### src/rtl/cmd_resp_receiver_pkg.sv
// Shared definitions for the SD CMD response receiver: FSM states, frame
// lengths and the CRC7 coverage window.
package cmd_resp_receiver_pkg;

    typedef enum logic [2:0] {
        ST_IDLE,
        ST_WAIT_START,
        ST_RECEIVE,
        ST_CHECK,
        ST_HOLD
    } rx_state_t;

    localparam int R_SHORT_LEN = 48;
    localparam int R_LONG_LEN  = 136;

    localparam logic [6:0] CRC7_POLY = 7'h09;

    // CRC coverage as frame-bit positions, position 0 being the end bit
    localparam int CRC_SHORT_HI = 47;
    localparam int CRC_LONG_HI  = 127;
    localparam int CRC_LO       = 8;

endpackage

### src/rtl/cmd_resp_receiver_if.sv
// Controller-side bundle of the CMD response receiver: arm/config inputs,
// serial pin, and the strobe/ack result handshake.
interface cmd_resp_receiver_if
    import cmd_resp_receiver_pkg::*;
#(
    parameter int LONG_BITS = R_LONG_LEN,
    parameter int TMO_W     = 8
);
    logic                 start;
    logic                 long_resp;
    logic                 crc_en;
    logic [TMO_W-1:0]     timeout_cycles;
    logic                 cmd_pin;
    logic                 ack_in;
    logic [LONG_BITS-1:0] response;
    logic                 strobe_out;
    logic                 busy;
    logic                 timeout_err;
    logic                 crc_err;
    logic                 frame_err;

    modport master (
        output start, long_resp, crc_en, timeout_cycles, cmd_pin, ack_in,
        input  response, strobe_out, busy, timeout_err, crc_err, frame_err
    );

    modport slave (
        input  start, long_resp, crc_en, timeout_cycles, cmd_pin, ack_in,
        output response, strobe_out, busy, timeout_err, crc_err, frame_err
    );
endinterface

### src/rtl/cmd_resp_receiver_crc7.sv
// Bit-serial CRC7 (x^7 + x^3 + 1); shared with the command transmit path.
module crc7_serial
    import cmd_resp_receiver_pkg::*;
(
    input  logic       sd_clock,
    input  logic       reset,
    input  logic       clear,
    input  logic       enable,
    input  logic       bit_in,
    output logic [6:0] crc
);
    logic fb;

    assign fb = crc[6] ^ bit_in;

    always_ff @(posedge sd_clock or posedge reset) begin
        if (reset)
            crc <= '0;
        else if (clear)
            crc <= '0;
        else if (enable)
            crc <= {crc[5:0], 1'b0} ^ (fb ? CRC7_POLY : 7'h00);
    end
endmodule

### src/rtl/cmd_resp_receiver.sv
// SD CMD-line response receiver: waits for the start bit, shifts in a short or
// long frame, checks CRC7 and framing, then holds the result until acked.
module cmd_resp_receiver
    import cmd_resp_receiver_pkg::*;
#(
    parameter int LONG_BITS  = R_LONG_LEN,
    parameter int SHORT_BITS = R_SHORT_LEN,
    parameter int TMO_W      = 8
) (
    input  logic               sd_clock,
    input  logic               reset,
    cmd_resp_receiver_if.slave bus
);
    localparam int CW       = $clog2(LONG_BITS + 1);
    localparam int SHORT_HI = SHORT_BITS - (R_SHORT_LEN - CRC_SHORT_HI);
    localparam int LONG_HI  = LONG_BITS - (R_LONG_LEN - CRC_LONG_HI);

    rx_state_t        state;
    logic             long_q;
    logic             crc_en_q;
    logic [TMO_W-1:0] tmo_q;
    logic [TMO_W-1:0] wait_cnt;
    logic [TMO_W-1:0] wait_inc;
    logic [CW-1:0]    bit_cnt;
    logic [CW-1:0]    n_bits;
    logic [CW-1:0]    pos;
    logic [CW-1:0]    txb_idx;
    logic [6:0]       crc;
    logic             crc_clr;
    logic             crc_upd;
    logic             crc_cov;

    assign n_bits  = long_q ? CW'(LONG_BITS) : CW'(SHORT_BITS);
    assign txb_idx = n_bits - CW'(2);
    // Frame position of the bit being sampled this cycle in RECEIVE
    assign pos     = n_bits - bit_cnt - CW'(1);
    assign crc_cov = (pos >= CW'(CRC_LO)) &&
                     (pos <= (long_q ? CW'(LONG_HI) : CW'(SHORT_HI)));

    // The start bit is a 0 into a cleared register, so clearing on it is
    // equivalent to feeding it through the CRC.
    assign crc_clr = ((state == ST_IDLE) && bus.start) ||
                     ((state == ST_WAIT_START) && !bus.cmd_pin);
    assign crc_upd = (state == ST_RECEIVE) && (bit_cnt != n_bits) && crc_cov;

    assign wait_inc = (wait_cnt == '1) ? wait_cnt : wait_cnt + TMO_W'(1);

    crc7_serial u_crc (
        .sd_clock (sd_clock),
        .reset    (reset),
        .clear    (crc_clr),
        .enable   (crc_upd),
        .bit_in   (bus.cmd_pin),
        .crc      (crc)
    );

    always_ff @(posedge sd_clock or posedge reset) begin
        if (reset) begin
            state           <= ST_IDLE;
            long_q          <= 1'b0;
            crc_en_q        <= 1'b0;
            tmo_q           <= '0;
            wait_cnt        <= '0;
            bit_cnt         <= '0;
            bus.response    <= '0;
            bus.strobe_out  <= 1'b0;
            bus.busy        <= 1'b0;
            bus.timeout_err <= 1'b0;
            bus.crc_err     <= 1'b0;
            bus.frame_err   <= 1'b0;
        end else begin
            case (state)
                ST_IDLE: begin
                    if (bus.start) begin
                        long_q          <= bus.long_resp;
                        crc_en_q        <= bus.crc_en;
                        tmo_q           <= bus.timeout_cycles;
                        wait_cnt        <= '0;
                        bit_cnt         <= '0;
                        bus.response    <= '0;
                        bus.timeout_err <= 1'b0;
                        bus.crc_err     <= 1'b0;
                        bus.frame_err   <= 1'b0;
                        bus.busy        <= 1'b1;
                        state           <= ST_WAIT_START;
                    end
                end
                ST_WAIT_START: begin
                    // A start bit in the expiry cycle takes priority
                    if (!bus.cmd_pin) begin
                        bus.response <= {bus.response[LONG_BITS-2:0], 1'b0};
                        bit_cnt      <= CW'(1);
                        state        <= ST_RECEIVE;
                    end else begin
                        wait_cnt <= wait_inc;
                        if ((tmo_q != '0) && (wait_inc == tmo_q)) begin
                            bus.timeout_err <= 1'b1;
                            bus.strobe_out  <= 1'b1;
                            state           <= ST_HOLD;
                        end
                    end
                end
                ST_RECEIVE: begin
                    if (bit_cnt == n_bits) begin
                        state <= ST_CHECK;
                    end else begin
                        bus.response <= {bus.response[LONG_BITS-2:0], bus.cmd_pin};
                        bit_cnt      <= bit_cnt + CW'(1);
                    end
                end
                ST_CHECK: begin
                    bus.crc_err    <= crc_en_q && (crc != bus.response[7:1]);
                    bus.frame_err  <= !bus.response[0] || bus.response[txb_idx];
                    bus.strobe_out <= 1'b1;
                    state          <= ST_HOLD;
                end
                ST_HOLD: begin
                    if (bus.ack_in) begin
                        bus.strobe_out <= 1'b0;
                        bus.busy       <= 1'b0;
                        state          <= ST_IDLE;
                    end
                end
                default: state <= ST_IDLE;
            endcase
        end
    end
endmodule

### src/flat_wrapper.sv
// flat-port wrapper written by rule: the top's interface ports become plain ports
module cmd_resp_receiver_flat import cmd_resp_receiver_pkg::*;
#(
    parameter int LONG_BITS  = R_LONG_LEN,
    parameter int SHORT_BITS = R_SHORT_LEN,
    parameter int TMO_W      = 8
)
  (sd_clock, reset, bus_start, bus_long_resp, bus_crc_en, bus_timeout_cycles, bus_cmd_pin, bus_ack_in, bus_response, bus_strobe_out, bus_busy, bus_timeout_err, bus_crc_err, bus_frame_err);
  cmd_resp_receiver_if #(.LONG_BITS(LONG_BITS), .TMO_W(TMO_W)) bus_i ();
  input  logic sd_clock;
  input  logic reset;
  input wire logic [$bits(bus_i.start)-1:0] bus_start;
  input wire logic [$bits(bus_i.long_resp)-1:0] bus_long_resp;
  input wire logic [$bits(bus_i.crc_en)-1:0] bus_crc_en;
  input wire logic [$bits(bus_i.timeout_cycles)-1:0] bus_timeout_cycles;
  input wire logic [$bits(bus_i.cmd_pin)-1:0] bus_cmd_pin;
  input wire logic [$bits(bus_i.ack_in)-1:0] bus_ack_in;
  output wire logic [$bits(bus_i.response)-1:0] bus_response;
  output wire logic [$bits(bus_i.strobe_out)-1:0] bus_strobe_out;
  output wire logic [$bits(bus_i.busy)-1:0] bus_busy;
  output wire logic [$bits(bus_i.timeout_err)-1:0] bus_timeout_err;
  output wire logic [$bits(bus_i.crc_err)-1:0] bus_crc_err;
  output wire logic [$bits(bus_i.frame_err)-1:0] bus_frame_err;
  assign bus_i.start = bus_start;
  assign bus_i.long_resp = bus_long_resp;
  assign bus_i.crc_en = bus_crc_en;
  assign bus_i.timeout_cycles = bus_timeout_cycles;
  assign bus_i.cmd_pin = bus_cmd_pin;
  assign bus_i.ack_in = bus_ack_in;
  assign bus_response = bus_i.response;
  assign bus_strobe_out = bus_i.strobe_out;
  assign bus_busy = bus_i.busy;
  assign bus_timeout_err = bus_i.timeout_err;
  assign bus_crc_err = bus_i.crc_err;
  assign bus_frame_err = bus_i.frame_err;
  cmd_resp_receiver #(.LONG_BITS(LONG_BITS), .SHORT_BITS(SHORT_BITS), .TMO_W(TMO_W)) u_core (.sd_clock(sd_clock), .reset(reset), .bus(bus_i));
endmodule
### config.mk
export PLATFORM = asap7
export DESIGN_NAME = cmd_resp_receiver_flat
export DESIGN_NICKNAME = d
export VERILOG_FILES = /design/src/rtl/cmd_resp_receiver_pkg.sv /design/src/rtl/cmd_resp_receiver_if.sv /design/src/rtl/cmd_resp_receiver_crc7.sv /design/src/rtl/cmd_resp_receiver.sv /design/src/flat_wrapper.sv
export SDC_FILE = /design/constraint.sdc
export NUM_CORES = 1
export LEC_CHECK = 0
export BUFFER_PORTS_ARGS = -buffer_cell BUFx2_ASAP7_75t_R
export CORE_ASPECT_RATIO = 1.4
export CORE_MARGIN = 2.5
export CORE_UTILIZATION = 52
export CORNER = BC
export CTS_CLUSTER_DIAMETER = 25
export DETAILED_ROUTE_END_ITERATION = 7
export GPL_ROUTABILITY_DRIVEN = 0
export GPL_TIMING_DRIVEN = 0
export PLACE_DENSITY_LB_ADDON = 0.3
export SYNTH_ARGS = -nofsm -noshare
export SYNTH_HDL_FRONTEND = slang
export SYNTH_SLANG_ARGS = --single-unit
### constraint.sdc
# times in ps, capacitances in fF
create_clock -name sd_clock -period 370 [get_ports sd_clock]
set_input_delay 74 -clock sd_clock [delete_from_list [all_inputs] [get_ports sd_clock]]
set_output_delay 74 -clock sd_clock [all_outputs]
set_load 0.5 [all_outputs]
==> results.yml <==
global_routing:
  grt_pass1_wl_mm: 4.22
  grt_overflow_total: 0
  grt_pass1_vias: 8167
  track_usage: 0.0755
  grt_max_degree: 71
clock_tree:
  post-cts-setup-buffers: 0
  root_buffer: "BUFx4"
  cts_tree: "built"
  ctsLongestPathBuffers: 2
  cts_made_buffers: 17
  clk_pin_slew_ps: 14
  cts_sinks: 177
  hold_buffers: 0
  cts_resized: 0
  insertion_delay_ps: 63
  h-tree-depth: 4
die:
  design.core.area_um2: 237
  start_util: 0.534
  fp.dieArea_um2: 427
  io_pins: 156
  die_h_um: 23.5
  rows: 67
  die_w_um: 18.2
logic_synthesis:
  synth_flop_cell: "DFFASRHQNx1"
  yosys.area.top_type_share: 0.530
  synth_cells: 861
  syn_area_per_cell_um2: 0.147
  netlist_area_um2: 127
  synth.most_common_cell: "DFFASRHQNx1"
  synth_common_cells: "DFFASRHQNx1, INVx1, OR3x1"
  ys_seq_area_frac: 0.530
  synth-async-reset-ratio: 1.00
  yosysUniqueCellTypes: 32
  yosys_warnings: 1
  yosys.area.top_type: "DFFASRHQNx1"
  synth-seq-cells: 177
  synth_area_leaders: "DFFASRHQNx1, OAI21x1, OR3x1"
power_and_ir_drop:
  p_per_area_mw_per_mm2: 15500
  vdd_drop_max_uv: 4930
  p_leak_nw: 73.5
worst_setup_path:
  cp_cell_sequence: "BUFx2, NAND2x1, OR3x1, BUFx2, NAND2x1, AO21x1, BUFx2, BUFx2, BUFx2, OAI21x1"
  cp-start-kind: "register"
  cp_max_fo: 10
  cp_data_required_time_ps: 417
  cp-end-kind: "register"
  crit_arrival_ps: 316
  path_class: "register to register"
  crit_slowest_cell: "DFFASRHQNx1"
  crit_top_cell: "BUFx2"
  cp_slowest_stage_delay_ps: 38
detailed_routing:
  dr.pass1.iters: 4
  routedWlPerCell_um: 1.96
  via_count: 8842
  routed_wl_mm: 2.67
  dr.first_iter.drc_count: 210
  vias_per_cell: 6.50
  drcViolationCount: 0
  drtAntennaViolNets: 0
hold_path:
  worst_hold_path_type: "primary input to register"
flow_run:
  maxCapViolCount: 0
timing:
  tns_ps: 0
  finalSetupViolCount: 0
  maxSlewViolCount: 0
  clock_skew_ps: 4.35
  hold_viol: 0
  fmax_mhz: 3720
  max_slew_margin: 0.528
  rsz0062_at_grt: "no"
  period_minus_slack_ps: 269
  tightest_slew_ps: 151
  period_share: 0.727
cells_and_area:
  design_area_um2: 156
  final_nets: 1228
  syn_to_final_growth_pct: 23.3
  diodes: 0
  drive_gt1_frac: 0.268
placed_design:
  place_area_um2: 150
  numPortBuffers: 155
  hpwl_mm: 2.04
run_status:
  status: "completed"
-- layout make-up --
class                      count  area [um2]
multi-input combinational    455        47.4
tap                          134        3.91
tie                          177        7.74
buffer                        63        4.86
inverter                     165        7.26
sequential                   177        67.1
clock inverter                 4       0.598
fill                        1348        81.3
timing repair buffer         157        11.9
clock buffer                  28        5.28
-- logic make-up after synthesis --
group | count (synthesis) | synth area share
AO/OA/AOI/OAI | 210 | 0.191
other | 1 | 0.000345
buffers and inverters | 228 | 0.0953
flip-flops | 177 | 0.530
AND/OR/NAND/NOR | 226 | 0.160
XOR/XNOR | 19 | 0.0241
-- cell usage in the layout, fill, tap and decap left out, types with 8 or more instances in the layout --
master | synthesis | final
OR3x1 | 151 | 151
BUFx10 | 0 | 16
OAI21x1 | 150 | 150
NAND2x1 | 21 | 21
NOR2x1 | 8 | 8
INVx1 | 165 | 164
TIEHIx1 | 1 | 177
BUFx2 | 59 | 217
OA211x2 | 17 | 17
AO21x1 | 12 | 12
DFFASRHQNx1 | 177 | 177
OA21x2 | 19 | 19
XNOR2x2 | 15 | 15
OR2x2 | 12 | 12
AND3x1 | 12 | 12
-- flip-flops by register name (all words and copies together) (netlist names) --
| name | cells |
|---|---|
| u_core.long_q | 1 |
| u_core.bus.response | 136 |
| u_core.bus.timeout_err | 1 |
| u_core.bus.frame_err | 1 |
| u_core.bit_cnt | 8 |
| u_core.bus.strobe_out | 1 |
| u_core.tmo_q | 8 |
| u_core.crc_en_q | 1 |
| u_core.u_crc.crc | 7 |
| u_core.wait_cnt | 8 |
| u_core.bus.crc_err | 1 |
| u_core.state | 3 |
| u_core.bus.busy | 1 |
-- stage by stage --
stage | hold WS, ps | worst slack (ps) | std cells | utilization | power, mW
finish | 24.0 | 101 | 1360 | 0.658 | 2.43
detailed placement | 38.6 | 83.3 | 1328 | 0.633 | 1.77
global route | 20.5 | 91.2 | 1360 | 0.658 | 2.51
CTS | 22.3 | 102 | 1360 | 0.658 | 2.43
global placement | 38.1 | 64.5 | 1326 | 0.630 | 1.76
floorplan | 36.9 | 123 | 1037 | - | 1.61
-- path summary, 6_finish.rpt --
| path | start | end | slack [ps] | depth (start not counted) |
|---|---|---|---|---|
| max in group asynchronous | reset | u_core.bus.response[111]$_DFFE_PP0P_ | 201 | 4 |
| hold reg to reg | u_core.bus.crc_err$_DFFE_PP0P_ | u_core.bus.crc_err$_DFFE_PP0P_ | 39 | 1 |
| min in group asynchronous | reset | u_core.bus.response[56]$_DFFE_PP0P_ | 29 | 2 |
| hold / removal | bus_timeout_cycles[5] | u_core.tmo_q[5]$_DFFE_PP0P_ | 24 | 2 |
| setup / recovery | u_core.state[2]$_DFFE_PP0P_ | u_core.bus.response[18]$_DFFE_PP0P_ | 101 | 10 |
| setup reg to reg | u_core.state[2]$_DFFE_PP0P_ | u_core.bus.response[18]$_DFFE_PP0P_ | 101 | 10 |
-- power breakdown --
group / leakage (nW) / switching (mW) / total, mW / internal (mW)
clock: 5.23 / 0.267 / 0.667 / 0.399
sequential: 18.0 / 0.0629 / 0.601 / 0.538
combinational: 50.2 / 0.746 / 1.16 / 0.412
total: 73.5 / 1.08 / 2.43 / 1.35
-- layer usage --
metal,GRT usage,wire length (um)
M7,0,0
M6,0,0
M5,0.0198,83
M4,0.0306,269
M3,0.162,1420
M2,0.155,892
-- critical path: cells and delay by family, from the launching register on --
kind	cells	cell delay, ps
flops	1	38
buf+inv	5	133
simple gates	3	46
compound gates	2	30
Power figures use the tool's default switching activity.
